This run uses the IHP SG13G2 PDK with a modified .lib file. The gates' delay, capacitance and power values were changed, so the results differ from those of the original IHP SG13G2. The other PDK files (.lef, .gds, wire RC) are unchanged.

[config.mk]
export PLATFORM = ihp-sg13g2
export DESIGN_NAME = multicycle_ctrl
export DESIGN_NICKNAME = d
export VERILOG_FILES = /design/src/rtl/multicycle_ctrl.sv
export SDC_FILE = /design/constraint.sdc
export NUM_CORES = 1
export LEC_CHECK = 0
export BUFFER_PORTS_ARGS = -buffer_cell sg13g2_buf_4
export CAP_MARGIN = 0
export CORE_ASPECT_RATIO = 0.6
export CORE_MARGIN = 20
export CORE_UTILIZATION = 30
export CTS_CLUSTER_DIAMETER = 50
export DETAILED_ROUTE_END_ITERATION = 12
export GPL_TIMING_DRIVEN = 0
export HOLD_SLACK_MARGIN = 0.02
export LIB_FILES = /design/modified/sg13g2_stdcell_typ_1p20V_25C.lib
export SETUP_SLACK_MARGIN = 0.15
export SLEW_MARGIN = 10
export SYNTH_ARGS = -nofsm -noshare
export SYNTH_HDL_FRONTEND = slang
export SYNTH_SLANG_ARGS = --single-unit
[constraint.sdc]
create_clock -name clk -period 1.1 [get_ports clk]
set_input_delay 0.055 -clock clk [delete_from_list [all_inputs] [get_ports clk]]
set_output_delay 0.055 -clock clk [all_outputs]
set_load 0.05 [all_outputs]
[src/rtl/multicycle_ctrl.sv]
// multicycle_ctrl: main control FSM of the multi-cycle RV32I core.
// Sequences FETCH -> DECODE -> EXECUTE -> (MEM) -> (WB) and drives the
// datapath controls. Illegal opcodes and memory timeouts park the FSM in TRAP
// until reset.
// Ports:
//   clk, rst             clock, synchronous active-high reset
//   opcode               instr[6:0] from the IR (valid from DECODE onward)
//   alu_zero             ALU zero flag (EXECUTE)
//   imem_ready/dmem_ready  memory handshake returns
//   imem_req, dmem_req, dmem_we        memory requests
//   ir_write, pc_write, pc_src         IR / PC update controls
//   alu_op, alu_src_a, alu_src_b       ALU class code and operand selects
//   reg_write, wb_sel                  register file write-back controls
//   trap, trap_cause                   sticky trap flag and its cause
module multicycle_ctrl #(
  parameter int unsigned MEM_TIMEOUT = 15,
  parameter int unsigned CNT_W       = 8
) (
  input  logic       clk,
  input  logic       rst,
  input  logic [6:0] opcode,
  input  logic       alu_zero,
  input  logic       imem_ready,
  input  logic       dmem_ready,
  output logic       imem_req,
  output logic       dmem_req,
  output logic       dmem_we,
  output logic       ir_write,
  output logic       pc_write,
  output logic [1:0] pc_src,
  output logic [2:0] alu_op,
  output logic [1:0] alu_src_a,
  output logic       alu_src_b,
  output logic       reg_write,
  output logic [1:0] wb_sel,
  output logic       trap,
  output logic       trap_cause
);

  localparam logic [6:0] OP_R      = 7'b0110011;
  localparam logic [6:0] OP_I      = 7'b0010011;
  localparam logic [6:0] OP_LOAD   = 7'b0000011;
  localparam logic [6:0] OP_STORE  = 7'b0100011;
  localparam logic [6:0] OP_BRANCH = 7'b1100011;
  localparam logic [6:0] OP_AUIPC  = 7'b0010111;
  localparam logic [6:0] OP_LUI    = 7'b0110111;
  localparam logic [6:0] OP_JAL    = 7'b1101111;
  localparam logic [6:0] OP_JALR   = 7'b1100111;

  localparam logic [CNT_W-1:0] CNT_MAX = CNT_W'(MEM_TIMEOUT);

  typedef enum logic [2:0] {
    S_FETCH,
    S_DECODE,
    S_EXECUTE,
    S_MEM,
    S_WB,
    S_TRAP
  } state_e;

  state_e           state_q, state_d;
  logic [CNT_W-1:0] cnt_q, cnt_d;
  logic [6:0]       opc_q, opc_d;
  logic             cause_q, cause_d;

  // Per-class controls decoded from the opcode latched in DECODE
  logic       opc_legal;
  logic [2:0] cls_op;
  logic [1:0] cls_a;
  logic       cls_b;
  logic       is_load, is_store, is_branch, is_jump;

  // Legality is judged on the live IR opcode during DECODE
  always_comb begin
    opc_legal = 1'b0;
    case (opcode)
      OP_R, OP_I, OP_LOAD, OP_STORE, OP_BRANCH,
      OP_AUIPC, OP_LUI, OP_JAL, OP_JALR: opc_legal = 1'b1;
      default: opc_legal = 1'b0;
    endcase
  end

  // Class decode of the latched opcode
  always_comb begin
    cls_op    = 3'b000;
    cls_a     = 2'b00;
    cls_b     = 1'b0;
    is_load   = 1'b0;
    is_store  = 1'b0;
    is_branch = 1'b0;
    is_jump   = 1'b0;
    case (opc_q)
      OP_I:      begin cls_op = 3'b001; cls_b = 1'b1; end
      OP_LOAD:   begin cls_op = 3'b110; cls_b = 1'b1; is_load = 1'b1; end
      OP_STORE:  begin cls_op = 3'b010; cls_b = 1'b1; is_store = 1'b1; end
      OP_BRANCH: begin cls_op = 3'b011; is_branch = 1'b1; end
      OP_AUIPC:  begin cls_op = 3'b100; cls_a = 2'b01; cls_b = 1'b1; end
      OP_LUI:    begin cls_op = 3'b100; cls_a = 2'b10; cls_b = 1'b1; end
      OP_JAL:    begin cls_op = 3'b101; cls_a = 2'b01; cls_b = 1'b1; is_jump = 1'b1; end
      OP_JALR:   begin cls_op = 3'b111; cls_b = 1'b1; is_jump = 1'b1; end
      default:   cls_op = 3'b000;
    endcase
  end

  // State, wait counter, latched opcode and trap cause
  always_ff @(posedge clk) begin
    if (rst) begin
      state_q <= S_FETCH;
      cnt_q   <= '0;
      opc_q   <= '0;
      cause_q <= 1'b0;
    end else begin
      state_q <= state_d;
      cnt_q   <= cnt_d;
      opc_q   <= opc_d;
      cause_q <= cause_d;
    end
  end

  // Next state and Moore outputs (ready / alu_zero gate a few enables)
  always_comb begin
    state_d    = state_q;
    cnt_d      = '0;        // cleared unless a wait is in progress
    opc_d      = opc_q;
    cause_d    = cause_q;
    imem_req   = 1'b0;
    dmem_req   = 1'b0;
    dmem_we    = 1'b0;
    ir_write   = 1'b0;
    pc_write   = 1'b0;
    pc_src     = 2'b00;
    alu_op     = 3'b000;
    alu_src_a  = 2'b00;
    alu_src_b  = 1'b0;
    reg_write  = 1'b0;
    wb_sel     = 2'b00;
    trap       = 1'b0;
    trap_cause = cause_q;

    case (state_q)
      S_FETCH: begin
        imem_req = 1'b1;
        if (imem_ready) begin
          ir_write = 1'b1;
          pc_write = 1'b1;
          state_d  = S_DECODE;
        end else if (cnt_q == CNT_MAX) begin
          state_d = S_TRAP;
          cause_d = 1'b1;
        end else begin
          cnt_d = cnt_q + CNT_W'(1);
        end
      end
      S_DECODE: begin
        opc_d = opcode;
        if (opc_legal) begin
          state_d = S_EXECUTE;
        end else begin
          state_d = S_TRAP;
          cause_d = 1'b0;
        end
      end
      S_EXECUTE: begin
        alu_op    = cls_op;
        alu_src_a = cls_a;
        alu_src_b = cls_b;
        if (is_branch) begin
          pc_write = alu_zero;
          pc_src   = 2'b10;
          state_d  = S_FETCH;
        end else if (is_jump) begin
          pc_write = 1'b1;
          pc_src   = 2'b01;
          state_d  = S_WB;
        end else if (is_load || is_store) begin
          state_d = S_MEM;
        end else begin
          state_d = S_WB;
        end
      end
      S_MEM: begin
        alu_op    = cls_op;
        alu_src_a = cls_a;
        alu_src_b = cls_b;
        dmem_req  = 1'b1;
        dmem_we   = is_store;
        // Ready in the same cycle as the timeout count wins
        if (dmem_ready) begin
          state_d = is_store ? S_FETCH : S_WB;
        end else if (cnt_q == CNT_MAX) begin
          state_d = S_TRAP;
          cause_d = 1'b1;
        end else begin
          cnt_d = cnt_q + CNT_W'(1);
        end
      end
      S_WB: begin
        alu_op    = cls_op;
        alu_src_a = cls_a;
        alu_src_b = cls_b;
        reg_write = 1'b1;
        wb_sel    = is_load ? 2'b01 : (is_jump ? 2'b10 : 2'b00);
        state_d   = S_FETCH;
      end
      S_TRAP: begin
        trap = 1'b1;
      end
      default: state_d = S_FETCH;
    endcase

    // While reset is asserted nothing is requested or written
    if (rst) begin
      imem_req   = 1'b0;
      dmem_req   = 1'b0;
      dmem_we    = 1'b0;
      ir_write   = 1'b0;
      pc_write   = 1'b0;
      pc_src     = 2'b00;
      alu_op     = 3'b000;
      alu_src_a  = 2'b00;
      alu_src_b  = 1'b0;
      reg_write  = 1'b0;
      wb_sel     = 2'b00;
      trap       = 1'b0;
      trap_cause = 1'b0;
    end
  end

endmodule

[ihp-sg13g2_excerpts/config.mk]
# Some lines of ihp-sg13g2/config.mk
# A value set with ?= is a default, which the design's own settings replace.
export DONT_USE_CELLS += \
sg13g2_lgcp_1 \
sg13g2_sighold \
sg13g2_slgcp_1 \
sg13g2_dfrbp_2
export MIN_ROUTING_LAYER    ?= Metal2
export MAX_ROUTING_LAYER    ?= Metal5
[ihp-sg13g2_excerpts/tech.lef]
# Some lines of ihp-sg13g2/lef/sg13g2_tech.lef
LAYER Metal2
  TYPE ROUTING ;
  DIRECTION VERTICAL ;
  PITCH 0.48 ;
  WIDTH 0.20 ;
END Metal2
LAYER Metal3
  TYPE ROUTING ;
  DIRECTION HORIZONTAL ;
  PITCH 0.42 ;
  WIDTH 0.20 ;
END Metal3
LAYER Metal4
  TYPE ROUTING ;
  DIRECTION VERTICAL ;
  PITCH 0.48 ;
  WIDTH 0.20 ;
END Metal4
LAYER Metal5
  TYPE ROUTING ;
  DIRECTION HORIZONTAL ;
  PITCH 0.42 ;
  WIDTH 0.20 ;
END Metal5
# Some lines of ihp-sg13g2/lef/sg13g2_stdcell.lef
SITE CoreSite
  CLASS CORE ;
  SIZE 0.48 BY 3.78 ;
END CoreSite
[ihp-sg13g2_excerpts/setRC.tcl]
# Some lines of ihp-sg13g2/setRC.tcl
# kohm/um and pF/um, for estimates until the routed wires are extracted.
set_layer_rc -layer Metal2 -resistance 2.53519E-03 -capacitance 1.69121E-04
set_layer_rc -layer Metal3 -resistance 1.54329E-03 -capacitance 1.82832E-04
set_layer_rc -layer Metal4 -resistance 6.31424E-04 -capacitance 1.66454E-04
set_layer_rc -layer Metal5 -resistance 6.84051E-04 -capacitance 8.57431E-05
set_wire_rc -signal -resistance 2.07259E-03 -capacitance 1.73072E-04
set_wire_rc -clock -resistance 2.48603E-03 -capacitance 1.44812E-04
[ihp-sg13g2_excerpts/modified/cells.lib]
/* modified .lib (not the original values) */
/* An excerpt, not the whole library; the values are the modified ones that the flow read. It holds,
   for a selection of cell families, the type with the most total area after synthesis of the first
   run. It also covers part of the worst setup path after synthesis of the first run. Some of that
   path's arcs have their delay table, with only the index points near the path's slews and loads.
   The other tables are samples, cut to their first index points. Other cells, attributes and tables
   are omitted. */
/* /design/modified/sg13g2_stdcell_typ_1p20V_25C.lib (modified) */
library (sg13g2_stdcell_typ_1p20V_25C) {
  delay_model : table_lookup;
  capacitive_load_unit (1,pf);
  leakage_power_unit : "1pW";
  time_unit : "1ns";
  voltage_unit : "1V";
  nom_voltage : 1.2;
  power_lut_template (POWER_7x7ds1) {
    variable_1 : input_transition_time;
    variable_2 : total_output_net_capacitance;
  }
  lu_table_template (TIMING_DELAY_7x7ds1) {
    variable_1 : input_net_transition;
    variable_2 : total_output_net_capacitance;
  }
  power_lut_template (passive_POWER_7x1ds1) {
    variable_1 : input_transition_time;
  }
  cell (sg13g2_a21oi_1) {
    area : 9.072;
    cell_leakage_power : 80.1339;
    pin (Y) {
      direction : "output";
      function : "!((A1*A2)+B1)";
      timing () {
        related_pin : "A1";
        timing_sense : negative_unate;
        timing_type : combinational;
        cell_rise (TIMING_DELAY_7x7ds1) {
          index_1 ("0.0186, 0.0966, 0.174");
          index_2 ("0.001, 0.0234, 0.039");
          values ( \
            "0.0455029, 0.173342, 0.260674", \
            "0.0704684, 0.204827, 0.29257", \
            "0.0841345, 0.231298, 0.320158" \
          );
        }
      }
    }
    pin (A1) {
      direction : "input";
      capacitance : 0.00328517;
    }
    pin (A2) {
      direction : "input";
      capacitance : 0.00332394;
    }
    pin (B1) {
      direction : "input";
      capacitance : 0.00313734;
    }
  }
  cell (sg13g2_and2_1) {
    area : 9.072;
    cell_leakage_power : 148.619;
    pin (X) {
      direction : "output";
      function : "(A*B)";
      timing () {
        related_pin : "B";
        timing_sense : positive_unate;
        timing_type : combinational;
        cell_rise (TIMING_DELAY_7x7ds1) {
          index_1 ("0.3294, 0.6408, 1.263");
          index_2 ("0.039, 0.0648, 0.108");
          values ( \
            "0.351316, 0.44457, 0.600435", \
            "0.414887, 0.508036, 0.663205", \
            "0.505112, 0.598152, 0.753064" \
          );
        }
      }
    }
    pin (A) {
      direction : "input";
      capacitance : 0.00221203;
    }
    pin (B) {
      direction : "input";
      capacitance : 0.00220642;
    }
  }
  cell (sg13g2_buf_1) {
    area : 7.2576;
    cell_leakage_power : 92.6663;
    pin (X) {
      direction : "output";
      function : "A";
      timing () {
        related_pin : "A";
        timing_sense : positive_unate;
        timing_type : combinational;
        cell_rise (TIMING_DELAY_7x7ds1) {
          index_1 ("0.0186, 0.0966");
          index_2 ("0.001, 0.0234, 0.039");
          values ( \
            "0.0357846, 0.0830268, 0.114402", \
            "0.0597415, 0.107444, 0.13887" \
          );
        }
      }
    }
    pin (A) {
      direction : "input";
      capacitance : 0.00228602;
    }
  }
  cell (sg13g2_dfrbpq_1) {
    area : 48.9888;
    cell_leakage_power : 316.52;
    pin (Q) {
      direction : "output";
      function : "IQ";
      timing () {
        related_pin : "CLK";
        timing_sense : non_unate;
        timing_type : rising_edge;
        cell_fall (TIMING_DELAY_7x7ds1) {
          index_1 ("0.0186, 0.0966");
          index_2 ("0.0234, 0.039");
          values ( \
            "0.207027, 0.241294", \
            "0.244384, 0.278787" \
          );
        }
      }
    }
    pin (CLK) {
      direction : "input";
      capacitance : 0.00235423;
      internal_power () {
        rise_power (passive_POWER_7x1ds1) {
          index_1 ("0.0186, 0.0966");
          values ( \
            "0.012041, 0.0116199" \
          );
        }
      }
    }
    pin (D) {
      direction : "input";
      capacitance : 0.00120668;
    }
    pin (RESET_B) {
      direction : "input";
      capacitance : 0.00432366;
    }
    ff (IQ,IQN) {
      clear : "RESET_B'";
      clocked_on : "CLK";
      next_state : "D";
    }
  }
  cell (sg13g2_inv_1) {
    area : 5.4432;
    cell_leakage_power : 47.2524;
    pin (Y) {
      direction : "output";
      function : "!(A)";
      timing () {
        related_pin : "A";
        timing_sense : negative_unate;
        timing_type : combinational;
        cell_rise (TIMING_DELAY_7x7ds1) {
          index_1 ("0.0186, 0.0966");
          index_2 ("0.001, 0.0234");
          values ( \
            "0.0148066, 0.0611258", \
            "0.02868, 0.0917129" \
          );
        }
      }
    }
    pin (A) {
      direction : "input";
      capacitance : 0.00321154;
    }
  }
  cell (sg13g2_mux2_1) {
    area : 18.144;
    cell_leakage_power : 300.534;
    pin (X) {
      direction : "output";
      function : "(!S*A0)+(S*A1)";
      timing () {
        related_pin : "A0";
        timing_sense : positive_unate;
        timing_type : combinational;
        cell_rise (TIMING_DELAY_7x7ds1) {
          index_1 ("0.0186, 0.0966");
          index_2 ("0.001, 0.0234, 0.039");
          values ( \
            "0.0598771, 0.1134, 0.147043", \
            "0.0867929, 0.140568, 0.174284" \
          );
        }
      }
    }
    pin (A0) {
      direction : "input";
      capacitance : 0.00261372;
    }
    pin (A1) {
      direction : "input";
      capacitance : 0.00271153;
    }
    pin (S) {
      direction : "input";
      capacitance : 0.00474729;
    }
  }
  cell (sg13g2_nand2_1) {
    area : 7.2576;
    cell_leakage_power : 54.4346;
    pin (Y) {
      direction : "output";
      function : "!(A*B)";
      internal_power () {
        related_pin : "B";
        rise_power (POWER_7x7ds1) {
          index_1 ("0.0186, 0.0966");
          index_2 ("0.001, 0.0234, 0.039");
          values ( \
            "0.00130434, 0.001403, 0.00138649", \
            "0.00120234, 0.00131197, 0.00131545" \
          );
        }
      }
    }
    pin (A) {
      direction : "input";
      capacitance : 0.00268391;
    }
    pin (B) {
      direction : "input";
      capacitance : 0.00276965;
    }
  }
  cell (sg13g2_nand2b_1) {
    area : 9.072;
    pin (Y) {
      direction : "output";
      function : "!(!A_N*B)";
      timing () {
        related_pin : "A_N";
        timing_sense : positive_unate;
        timing_type : combinational;
        cell_rise (TIMING_DELAY_7x7ds1) {
          index_1 ("0.174, 0.3294, 0.6408");
          index_2 ("0.039, 0.0648, 0.108");
          values ( \
            "0.247109, 0.329151, 0.46626", \
            "0.283349, 0.364842, 0.502031", \
            "0.335789, 0.417223, 0.553755" \
          );
        }
      }
    }
    pin (A_N) {
      direction : "input";
      capacitance : 0.00208523;
    }
    pin (B) {
      direction : "input";
      capacitance : 0.00281359;
    }
  }
  cell (sg13g2_nor2_1) {
    area : 7.2576;
    cell_leakage_power : 68.8265;
    pin (Y) {
      direction : "output";
      function : "!(A+B)";
      internal_power () {
        related_pin : "B";
        rise_power (POWER_7x7ds1) {
          index_1 ("0.0186, 0.0966, 0.174");
          index_2 ("0.001, 0.0234");
          values ( \
            "0.00152439, 0.00180951", \
            "0.00146746, 0.00163666", \
            "0.00157262, 0.00162156" \
          );
        }
      }
    }
    pin (A) {
      direction : "input";
      capacitance : 0.00285824;
    }
    pin (B) {
      direction : "input";
      capacitance : 0.00274392;
    }
  }
  cell (sg13g2_nor4_2) {
    area : 21.7728;
    pin (Y) {
      direction : "output";
      function : "!(A+B+C+D)";
      timing () {
        related_pin : "A";
        timing_sense : negative_unate;
        timing_type : combinational;
        cell_rise (TIMING_DELAY_7x7ds1) {
          index_1 ("0.0186, 0.0966, 0.174");
          index_2 ("0.0468, 0.078, 0.1296");
          values ( \
            "0.401559, 0.593314, 0.910235", \
            "0.428605, 0.621048, 0.938704", \
            "0.44892, 0.641582, 0.959306" \
          );
        }
      }
    }
    pin (A) {
      direction : "input";
      capacitance : 0.00541335;
    }
    pin (B) {
      direction : "input";
      capacitance : 0.00537413;
    }
    pin (C) {
      direction : "input";
      capacitance : 0.00533174;
    }
    pin (D) {
      direction : "input";
      capacitance : 0.00520193;
    }
  }
  cell (sg13g2_o21ai_1) {
    area : 9.072;
    cell_leakage_power : 101.312;
    pin (Y) {
      direction : "output";
      function : "!((A1+A2)*B1)";
      timing () {
        related_pin : "A1";
        timing_sense : negative_unate;
        timing_type : combinational;
        cell_rise (TIMING_DELAY_7x7ds1) {
          index_1 ("0.0186, 0.0966, 0.174");
          index_2 ("0.001, 0.0234, 0.039");
          values ( \
            "0.0688467, 0.230336, 0.340914", \
            "0.0982087, 0.263713, 0.374582", \
            "0.117301, 0.292278, 0.403553" \
          );
        }
      }
    }
    pin (A1) {
      direction : "input";
      capacitance : 0.00380985;
    }
    pin (A2) {
      direction : "input";
      capacitance : 0.00377488;
    }
    pin (B1) {
      direction : "input";
      capacitance : 0.00362688;
    }
  }
  cell (sg13g2_or4_1) {
    area : 14.5152;
    cell_leakage_power : 110.457;
    pin (X) {
      direction : "output";
      function : "(A+B+C+D)";
      timing () {
        related_pin : "A";
        timing_sense : positive_unate;
        timing_type : combinational;
        cell_rise (TIMING_DELAY_7x7ds1) {
          index_1 ("0.0186, 0.0966");
          index_2 ("0.001, 0.0234, 0.039");
          values ( \
            "0.0884905, 0.17972, 0.237603", \
            "0.144925, 0.235955, 0.293857" \
          );
        }
      }
    }
    pin (A) {
      direction : "input";
      capacitance : 0.00199264;
    }
    pin (B) {
      direction : "input";
      capacitance : 0.00192281;
    }
    pin (C) {
      direction : "input";
      capacitance : 0.00189758;
    }
    pin (D) {
      direction : "input";
      capacitance : 0.00183436;
    }
  }
  cell (sg13g2_tiehi) {
    area : 7.2576;
    cell_leakage_power : 34.8397;
    pin (L_HI) {
      direction : "output";
      function : "1";
    }
  }
  cell (sg13g2_xor2_1) {
    area : 14.5152;
    cell_leakage_power : 147.854;
    pin (X) {
      direction : "output";
      function : "(A^B)";
      timing () {
        related_pin : "A";
        timing_sense : non_unate;
        timing_type : combinational;
        cell_rise (TIMING_DELAY_7x7ds1) {
          index_1 ("0.0186, 0.0966, 0.174");
          index_2 ("0.001, 0.0234");
          values ( \
            "0.0552026, 0.179227", \
            "0.0820992, 0.210341", \
            "0.098559, 0.236532" \
          );
        }
      }
    }
    pin (A) {
      direction : "input";
      capacitance : 0.00545801;
    }
    pin (B) {
      direction : "input";
      capacitance : 0.00487883;
    }
  }
}
# results with the modified .lib
# Word level (Yosys, flattened, before mapping)
# Index checks and enable logic that the tools add are counted.
# classes
n_addsub	1
reduce_logical	10
n_eq_ne	26
muxes	58
# ops
cell	count
$eq A7 B7 Y1 const B	6
$eq A7 B6 Y1 const B	5
$mux W1	30
$mux W3	10
$eq A7 B5 Y1 const B	4
$mux W8	3
$pmux W3 S7	1
$mux W2	9
$pmux W8 S2	1
$pmux W3 S5	1
$eq A7 B2 Y1 const B	2
$reduce_or A9 Y1	1
$add A8 B1 Y8 const B	1
$eq A8 B4 Y1 const B	1
$reduce_or A7 Y1	1
$eq A3 B2 Y1 const B	2
$eq A3 B3 Y1 const B	2
$ne A2 B2 Y1 const B	3
$reduce_or A2 Y1	3
$pmux W2 S2	1
$reduce_and A4 Y1	1
$eq A3 B1 Y1 const B	1
$logic_not A3 Y1	1
$pmux W1 S3	1
other kinds (4)	4
# totals
output_inout_bits	18
wordCells	99
input_bits	12
reg_bits	19

# Longest topological paths before layout
# Gate-level depths: netlist of the first run.
# depth
depth_word	7
ltp_mapped	5
ltp_nobuf	4

# Least setup slack after synthesis of the first run
# OpenSTA, ideal clock, no wires.
# synth_timing
kind	register to output
startpoint	register state_q[2]
endpoint	output port pc_write
setup_slack_ps	-393
required_ps	1045
arrival_time_ps	1438
path_stages_with_launch	4
path_cell_list	dfrbpq_1 > nor4_2 > and2_1 > nand2b_1
# synth_between
elab_chain_cells	3
# synth_lines
element	line_no	text
start, declared	61	state_e state_q, state_d;
start signal, assigned	113	state_q <= state_d;
$eq A3 B2 Y1 or $logic_not A3 Y1 (tied branches)	140	case (state_q)
$pmux W1 S2 *	140	
$mux W1 *	212	if (rst) begin
end, declared	29	output logic pc_write,
# Every way passes the cells marked *; elsewhere a longest branch is shown, timed or not.

# Final worst setup path of the first run
# layout_timing
startpoint	register state_q[0]
endpoint	register state_q[0]
# layout_between
elab_chain_cells	3
# layout_lines
element	line_no
$mux W3	n/a
$mux W3, on equally long branches	n/a
$pmux W3 S5	140
# Parallel ways exist; a longest one is shown, timed or not.
# A chain may end at the register's enable or synchronous reset.

# Cells and area after synthesis of the first run, for the excerpt's cell types
# synth_cells_by_type
cell_type	count	area_um2
dfrbpq_1	19	930.8
nand2_1	24	174.2
nor2_1	20	145.2
a21oi_1	13	117.9
xor2_1	5	72.6
and2_1	7	63.5
o21ai_1	7	63.5
nor4_2	2	43.5
or4_1	3	43.5
mux2_1	2	36.3
nand2b_1	4	36.3
buf_1	4	29.0
inv_1	5	27.2
tiehi	1	7.3
types not in the excerpt (18)	54	585.9
total	170	2376.8

# Slew, load and delay along the worst setup path after synthesis of the first run
# OpenSTA, ideal clock, no wires.
# synth_launch
kind	register to output
launch_clk_at_ns	0.0000
# synth_path_arcs
cell_type	pins	edges	in_slew_ns	fanout	output_load_pF	arc_delay_ns	t_out_ns
dfrbpq_1	CLK->Q	rise->fall	0.0000	10	0.0261	0.2041	0.2041
nor4_2	A->Y	fall->rise	0.0860	3	0.0562	0.4831	0.6873
and2_1	B->X	rise->rise	0.5402	2	0.0521	0.4417	1.1290
nand2b_1	A_N->Y	rise->rise	0.2894	1	0.0500	0.3088	1.4378
# synth_capture
arrival_time_ns	1.4378
required_ns	1.0450
setup_slack_ns	-0.3928

# results with the modified .lib
==> results of run 1 <==
layer usage:
metal / GRT usage (%) / wire, um / up-vias
Metal3: 9.262 / 3226 / 59
Metal5: 0 / 0 / -
Metal1: - / - / 817
Metal4: 0.02693 / 411 / 0
Metal2: 10.85 / 3294 / 704
synth_stat cells:
library cell / number / share of area [%]
and4_1: 2 / 1.2
or2_1: 2 / 0.76
nor4_2: 2 / 1.8
nor2b_1: 8 / 3.1
xnor2_1: 1 / 0.61
a21oi_1: 13 / 5.0
o21ai_1: 7 / 2.7
buf_2: 2 / 0.76
a21o_1: 1 / 0.53
nand4_1: 6 / 2.7
nand3b_1: 3 / 1.6
inv_1: 5 / 1.1
buf_8: 1 / 0.99
nand2b_2: 1 / 0.61
dfrbpq_1: 19 / 39
nor3_1: 10 / 3.8
nor2_1: 20 / 6.1
a22oi_1: 3 / 1.4
and3_1: 1 / 0.53
or4_1: 3 / 1.8
and2_1: 7 / 2.7
tiehi: 1 / 0.31
a221oi_1: 1 / 0.61
nand2_1: 24 / 7.3
buf_1: 4 / 1.2
or3_1: 2 / 1.1
nand3_1: 6 / 2.3
nand2b_1: 4 / 1.5
mux2_1: 2 / 1.5
nor3_2: 1 / 0.69
xor2_1: 5 / 3.1
nor4_1: 3 / 1.4
registers in the layout, summed over array words and instances, names as in the netlist:
name	flops
cause_q	1
cnt_q	8
opc_q	7
state_q	3
placed cells by master, fill, tap and decap left out, drive strengths merged:
cell type and n:
a21o 1, a21oi 13, a221oi 1, a22oi 3, and2 7, and3 1, and4 2, buf 103
dfrbpq 19, inv 5, mux2 2, nand2 24, nand2b 5, nand3 6, nand3b 3, nand4 6
nor2 20, nor2b 8, nor3 11, nor4 5, o21ai 7, or2 2, or3 2, or4 3
tiehi 19, xnor2 1, xor2 5
where the power goes:
part / total, uW / switching, uW / internal (uW)
clock network: 339 / 147 / 192
registers: 1160 / 36.1 / 1120
logic: 671 / 343 / 329
total: 2170 / 526 / 1640
critical path: stages (launching register included):
cell and delay [ns]:
dfrbpq_2 0.20, buf_8 0.06, buf_16 0.05, nor2_2 0.05, buf_1 0.06, buf_2 0.05, buf_2 0.05, buf_1 0.04
buf_2 0.05, a21oi_2 0.03, or4_1 0.28, nand3_1 0.05
worst paths after layout:
| kind | end | slack, ns |
|---|---|---|
| setup / recovery | state_q[0] | 0.01 |
| hold reg to reg | cnt_q[0] | 0.33 |
| hold / removal | opc_q[5] | 0.09 |
| setup reg to reg | state_q[0] | 0.01 |
layout make-up:
type,instances,area (um^2)
Fill cell,428,3440
Sequential cell,19,950.7
Buffer,7,88.91
Inverter,5,27.22
Tie cell,19,137.9
Multi-Input combinational cell,138,1508
Clock buffer,6,81.65
Timing Repair Buffer,90,1138
kinds of logic (layout without fill, tap and decap cells):
logic type	after synthesis	in the layout	synth area share [%]
AND/OR/NAND/NOR	105	105	41.07
AO/OA/AOI/OAI	25	25	10.15
flip-flops	19	19	39.16
buffers and inverters	12	108	4.122
XOR/XNOR	6	6	3.664
multiplexers	2	2	1.527
other	1	19	0.3054
through the flow:
| step | util [%] | total power (uW) | TNS (ns) |
|---|---|---|---|
| final | 53.34 | 2169 | 0 |
| after global routing | 53.34 | 2251 | -0.2510 |
| after CTS | 49.10 | 2077 | 0 |
| after detailed placement | 41.00 | 1526 | -1.078 |
| after global placement | 40.32 | 1505 | -0.4359 |
| after floorplan | - | 1385 | -1.101 |
timing repair:
item / in CTS / in global routing
resized for setup: 39 / 36
setup buffers: 37 / 18
pin swaps: 15 / 27
setup endpoints to repair: 33 / 29
==> results.json, run 1 <==
{
  "outcome": "finished clean",
  "report.final.setup_viol": 0,
  "reg2reg_depth": 11,
  "skew_ns": 0.001980,
  "min_from": "opcode[5]",
  "worst_slack_ns": 0.01158,
  "p_leak_uw": 0.1592,
  "grt_usage_pct": 4.999,
  "die_area_um2": 16880,
  "startpoint": "state_q[0]",
  "period_needed_ns": 1.088,
  "cellPowerDensity_nw_per_um2": 551.6,
  "antenna_found_initial": 0,
  "die_width_um": 154.9,
  "hold-worst-slack_ns": 0.08641,
  "core_um2": 7372,
  "design_area_um2": 3932,
  "hpwl_um": 4321,
  "relSlewSlack_pct": 92.37,
  "final_max_slew_viol_count": 0,
  "drv_cap": 0,
  "cp-end-kind": "register",
  "fmax_mhz": 918.8,
  "ant_nets": 0,
  "wl_per_cell_um": 24.41,
  "drtIter0Drc": 116,
  "drive_gt1_share_pct": 41.55,
  "hold_viol": 0,
  "drtPass1Iterations": 4,
  "htree_levels": 2,
  "place.gp.congestion": 0.5059,
  "dp.cells": 223,
  "cts_root_buf": "buf_4",
  "io_buffers": 28,
  "synth_warnings": 1,
  "vias_per_cell": 5.563,
  "cts_buffer_depth": 2,
  "num_antenna_cells": 0,
  "drc": 0,
  "cts_tree": "done",
  "rsz0062_at_grt": "yes",
  "syn_inst": 170,
  "cp_max_fo": 2,
  "fin_crit_sh_pct": 98.95,
  "wl_um": 6932,
  "hold_class": "in2reg",
  "worst_pin_slew_ns": 0.1912,
  "taps": 0,
  "cts_buffers": 5,
  "vias": 1580,
  "postCtsHoldBufs": 0,
  "io_pins": 30,
  "fp-row-count": 17,
  "reg2reg_from": "state_q[0]",
  "syn_avg_cell_area_um2": 13.98,
  "grt_pass1_vias": 1572,
  "hold_depth": 3,
  "drv_fanout": 0,
  "start_util_pct": 32.24,
  "grt_max_degree": 9,
  "area_growth_pct": 65.42,
  "synth_cell_type_count": 32,
  "dpl_worst_slack_ns": -0.1240,
  "startpoint_type": "register",
  "arrival_ns": 1.09,
  "path_clk_slew_ns": 0.03,
  "crit_type": "reg2reg",
  "ir_drop_uv": 5897,
  "grt_pass1_wl_um": 9640,
  "clock_sinks": 19,
  "place_area_um2": 3023,
  "yosysSeqAreaShare_pct": 39.16,
  "syn_area_um2": 2377,
  "grt_overflow_total": 0,
  "clk_latency_ns": 0.13,
  "ys_ff_latch": 19,
  "final_nets": 297,
  "fin_cells": 284,
  "die_h_um": 108.9,
  "required_ns": 1.10
}
Power figures use the tool's default switching activity.
==> inputs of run 2 (changes only) <==
GPL_TIMING_DRIVEN = 1   (was 0)
# results with the modified .lib
==> results.json, run 2 (synthesized netlist as in run 1, its figures left out) <==
{
  "largest_reg_flops": 8,
  "arrival_ns": 0.99,
  "crit_path_max_incr_delay_ns": 0.19,
  "period_needed_ns": 1.049,
  "rsz0062_at_grt": "yes",
  "cp_max_fo": 5,
  "startpoint": "state_q[0]",
  "largest_register": "cnt_q",
  "r2r_slack_ns": 0.11,
  "ir_drop_uv": 8738,
  "drive_gt1_share_pct": 37.46,
  "crit_path_top_delay_cell": "dfrbpq_2",
  "wl_um": 6520,
  "antenna_found_initial": 0,
  "drtPass1Iterations": 4,
  "relSlewSlack_pct": 92.90,
  "start_util_pct": 32.24,
  "skew_ns": 0.001780,
  "final.setup.tns_ns": 0,
  "reg2reg_from": "state_q[2]",
  "io_pins": 30,
  "io_buffers": 29,
  "startpoint_type": "register",
  "required_ns": 1.04,
  "reg2reg_to": "state_q[2]",
  "reg_top3": "cnt_q: 8 flops, opc_q: 7 flops, state_q: 3 flops",
  "drv_cap": 0,
  "final_cell_mix": "47 x buf_1, 26 x buf_4, 19 x nand2_1, 19 x tiehi, 16 x buf_8",
  "cts_root_buf": "buf_4",
  "die_area_um2": 16880,
  "fill_cells": 438,
  "grt_overflow_total": 0,
  "power_uw": 2101,
  "hpwl_um": 4400,
  "p_leak_uw": 0.1592,
  "reg2reg_depth": 6,
  "crit_type": "reg2out",
  "layout_commonest_cell": "buf_1",
  "worst_pin_slew_ns": 0.1781,
  "core_um2": 7372,
  "min_from": "opcode[2]",
  "cts_buffers": 5,
  "outcome": "finished clean",
  "cts_buffer_depth": 2,
  "num_antenna_cells": 0,
  "final_max_slew_viol_count": 0,
  "drtIter0Drc": 128,
  "drc": 0,
  "clock_sinks": 19,
  "die_width_um": 154.9,
  "final_nets": 294,
  "drv_fanout": 0,
  "grt_pass1_vias": 1617,
  "path_cells": "buf_2, nor2_2, nand2_2, a21o_1, nor4_2, buf_4",
  "grt_pass1_wl_um": 9763,
  "die_h_um": 108.9,
  "hold_end": "opc_q[2]",
  "path_clk_slew_ns": 0.03,
  "taps": 0,
  "vias_per_cell": 5.664,
  "hold_depth": 3,
  "cellPowerDensity_nw_per_um2": 548.4,
  "place.gp.congestion": 0.5011,
  "cts_tree": "done",
  "grt_max_degree": 9,
  "hold_viol": 0,
  "wl_per_cell_um": 23.04,
  "hold_class": "in2reg",
  "hold-worst-slack_ns": 0.08359,
  "ant_nets": 0,
  "htree_levels": 2,
  "clk_latency_ns": 0.13,
  "vias": 1603,
  "fmax_mhz": 953.5,
  "postCtsHoldBufs": 0,
  "area_growth_pct": 61.22,
  "fp-row-count": 17,
  "fin_crit_sh_pct": 95.34,
  "grt_usage_pct": 5.087,
  "report.final.setup_viol": 0,
  "cp-end-kind": "output pin"
}
## run 2: how the worst max path moves through the flow
| stage | end | slack [ns] | depth (start not counted) |
|---|---|---|---|
| 2_1_floorplan | pc_write | -0.32 | 4 |
| 3_3_place_gp | state_q[0] | 0.05 | 4 |
| 3_5_place_dp | state_q[1] | 0.01 | 4 |
| 4_1_cts | wb_sel[0] | 0.06 | 7 |
| 5_1_grt | wb_sel[0] | -0.008 | 7 |
| 6_report | alu_src_a[1] | 0.05 | 6 |
## run 2: area by class of cell
cell class                      count  area, um^2  share of cell area [%]
Tie cell                           19       137.9                   3.598
Clock buffer                        8       96.16                   2.509
Inverter                            5       27.22                  0.7102
Sequential cell                    19       952.6                   24.86
Multi-Input combinational cell    138        1501                   39.16
Timing Repair Buffer               94        1118                   29.17
## run 2: power by group
part           internal (uW)  switching, uW
combinational            262            301
clock                    213            160
sequential              1120           39.9
total                   1600            501
## run 2: metal layers
layer | global-route usage, % | up-vias | wire length (um)
Metal4 | 0.1346 | 0 | 276
Metal5 | 0 | - | 0
Metal1 | - | 818 | -
Metal2 | 11.52 | 736 | 3161
Metal3 | 8.972 | 49 | 3082
## run 2: critical path: cells and delay by family, from the launching register on
kind            cells  cell delay, ns
flops               1            0.19
buf+inv             2            0.20
compound gates      1            0.15
simple gates        3            0.32
## run 2: through the flow
stage	worst slack, ns	util (%)	cells	area [um^2]
3_3_place_gp	0.05245	41.50	230	3059
4_1_cts	0.05699	48.61	271	3583
2_1_floorplan	-0.3227	-	188	2566
3_5_place_dp	0.009611	41.50	230	3059
6_report	0.05121	51.98	283	3832
5_1_grt	-0.008494	51.98	283	3832
## run 2: what timing repair did
item	CTS	global route
setup buffers	33	12
pin swaps	21	13
endpoints found under the setup margin	26	33
resized for setup	40	26
==> inputs of run 3 (changes only) <==
ABC_AREA = 1   (was unset)
# results with the modified .lib
==> results.json, run 3 <==
{
  "outcome": "finished clean",
  "final_max_slew_viol_count": 0,
  "grt_usage_pct": 4.386,
  "hold_viol": 0,
  "synth_cell_type_count": 23,
  "hold_depth": 2,
  "drive_gt1_share_pct": 45.29,
  "grt_pass1_vias": 1417,
  "synthFlopType": "dfrbpq_1",
  "cts_root_buf": "buf_4",
  "dpl_worst_slack_ns": 0.1035,
  "rsz0062_at_grt": "yes",
  "largest_register": "cnt_q",
  "htree_levels": 2,
  "p_clk_share_pct": 14.8,
  "reg_top3": "cnt_q: 8 flops, opc_q: 7 flops, state_q: 3 flops",
  "cts_buffer_depth": 2,
  "grt_overflow_total": 0,
  "crit_path_top_delay_cell": "dfrbpq_2",
  "layout_commonest_cell": "buf_1",
  "path_clk_slew_ns": 0.03,
  "fmax_mhz": 1011,
  "num_antenna_cells": 0,
  "report.final.setup_viol": 0,
  "worst_slack_ns": 0.1107,
  "path_buf_inv": 5,
  "largest_reg_flops": 8,
  "fin_crit_sh_pct": 89.94,
  "drc": 0,
  "cts_buffers": 5,
  "crit_path_max_incr_delay_ns": 0.19,
  "wl_metal4_um": 54,
  "core_um2": 7156,
  "io_pins": 30,
  "p_int_uw": 1697,
  "reg2reg_from": "state_q[1]",
  "die_width_um": 152.0,
  "drv_cap": 0,
  "vias_per_cell": 4.877,
  "grt_max_degree": 9,
  "cp_top_family": "buffers and inverters",
  "cp-end-kind": "output pin",
  "drv_fanout": 0,
  "cellPowerDensity_nw_per_um2": 668.3,
  "metal3_length_um": 2622,
  "startpoint_type": "register",
  "fill_cells": 431,
  "min_from": "rst",
  "synth_commonest_cells": "29 x inv_1, 27 x nor2_1, 25 x a21oi_1",
  "final_cell_mix": "32 x buf_1, 26 x buf_4, 24 x inv_1",
  "cts_tree": "done",
  "p_leak_uw": 0.1566,
  "reg2reg_to": "cnt_q[4]",
  "taps": 0,
  "syn_avg_cell_area_um2": 12.61,
  "sw_frac_of_total_pct": 28.86,
  "place.gp.congestion": 0.5403,
  "fin_cells": 276,
  "synth_area_leaders": "dfrbpq_1 41%, a21oi_1 10%, nor2_1 8.7%, inv_1 7.0%, nand2_1 5.5%",
  "final_nets": 288,
  "io_buffers": 29,
  "drtIter0Drc": 49,
  "die_h_um": 107.2,
  "wl_per_cell_um": 19.45,
  "clk_latency_ns": 0.13,
  "cpMostUsedCell": "buf_2",
  "skew_ns": 0.006181,
  "grt_pass1_wl_um": 8064,
  "synth_area_leader_cell": "dfrbpq_1",
  "vias": 1346,
  "fp-row-count": 17,
  "crit_type": "reg2out",
  "hold_end": "state_q[0]",
  "synth-compound-area-share_pct": 14.63,
  "dp.cells": 234,
  "worst_pin_slew_ns": 0.1958,
  "synth_simple_gate_area_share_pct": 34.49,
  "p_switching_uw": 688.7,
  "hpwl_um": 3955,
  "die_area_um2": 16290,
  "r2r_slack_ns": 0.15,
  "syn_inst": 179,
  "hold_class": "in2reg",
  "combPwrFrac_pct": 30.3,
  "final_util_pct": 49.90,
  "synth_warnings": 1,
  "clock_sinks": 19,
  "syn_area_um2": 2257,
  "drtPass1Iterations": 4,
  "area_growth_pct": 58.20,
  "ys_ff_latch": 19,
  "synth.most_common_cell": "inv_1",
  "hold-worst-slack_ns": 0.06814,
  "ant_nets": 0,
  "synth_comb_area_leader": "simple AND/OR/NAND/NOR gates",
  "ir_drop_uv": 5000,
  "cp_max_fo": 4,
  "wl_metal2_um": 2691,
  "arrival_ns": 0.93,
  "required_ns": 1.04,
  "path_cells": "inv_2, nand3_1, buf_2, nor3_2, buf_2, buf_1, nand2_2, a21oi_2, buf_8",
  "reg2reg_depth": 7,
  "synth_xor_area_share_pct": 0.6431,
  "seq_power_share_pct": 55.0,
  "synth_top_area_share_pct": 41.24,
  "period_needed_ns": 0.9893,
  "yosysSeqAreaShare_pct": 41.24,
  "synthMuxAreaShare_pct": 0,
  "start_util_pct": 31.54,
  "relSlewSlack_pct": 92.19,
  "wl_um": 5368,
  "antenna_found_initial": 0
}
==> run 3: cell count changes after synthesis, moves of 6 or more <==
cell     previous run  this run
inv_1               5        29
a21oi_1            13        25
nand2_1            24        17
nor2_1             20        27
and2_1              7         1
nor2_2              0         6
==> run 3: final cells by class <==
| type | instances | area [um^2] | share of cell area [%] |
|---|---|---|---|
| clock buffer | 7 | 88.91 | 2.490 |
| inverter | 32 | 196.0 | 5.488 |
| multi-input combinational | 126 | 1350 | 37.80 |
| sequential | 19 | 947.1 | 26.52 |
| tie | 19 | 137.9 | 3.862 |
| timing repair buffer | 73 | 851.0 | 23.83 |
==> run 3: how the worst max path moves through the flow <==
stage,startpoint,to,slack (ns),cells after the start
6_report,opc_q[4],alu_src_a[0],0.11,9
5_1_grt,opc_q[4],alu_src_b,0.03,8
4_1_cts,opc_q[1],alu_src_a[0],0.11,8
3_5_place_dp,state_q[2],cnt_q[4],0.10,8
3_3_place_gp,opc_q[3],state_q[2],0.11,8
2_1_floorplan,state_q[1],alu_src_a[1],-0.21,3
==> run 3: cells by family (layout without fill, tap and decap cells) <==
group | after synthesis | in the layout
AND/OR/NAND/NOR | 89 | 89
AO/OA/AOI/OAI | 36 | 36
buffers and inverters | 33 | 112
flip-flops | 19 | 19
other | 1 | 19
XOR/XNOR | 1 | 1
==> run 3: layer usage <==
layer,track usage (%),vias up,part of all wire (%)
Metal5,0,-,0
Metal3,7.653,10,49
Metal1,-,759,-
Metal2,10.27,577,50
Metal4,0,0,1.0
==> run 3: power by group through the flow <==
| stage | registers, uW | logic (uW) | clock network, uW |
|---|---|---|---|
| detailed placement | 1300 | 551 | 0 |
| global route | 1320 | 804 | 395 |
| global placement | 1290 | 549 | 0 |
| finish | 1310 | 723 | 352 |
| CTS | 1300 | 604 | 366 |
| floorplan | 1280 | 378 | 0 |
==> run 3: per-stage QoR <==
stage          setup TNS (ns)  instance area [um^2]  power [uW]
5_1_grt                     0                  3571        2521
6_report                    0                  3571        2386
3_3_place_gp                0                  2943        1844
3_5_place_dp                0                  2943        1850
2_1_floorplan         -0.7487                  2466        1654
4_1_cts                     0                  3313        2275
==> run 3: repair_timing <==
action                                  4_1_cts  5_1_grt
setup buffers                                17       18
endpoints found under the setup margin       20       26
gates resized for setup                      30       29
hold buffers                                  0        0
pin swaps                                    14       24
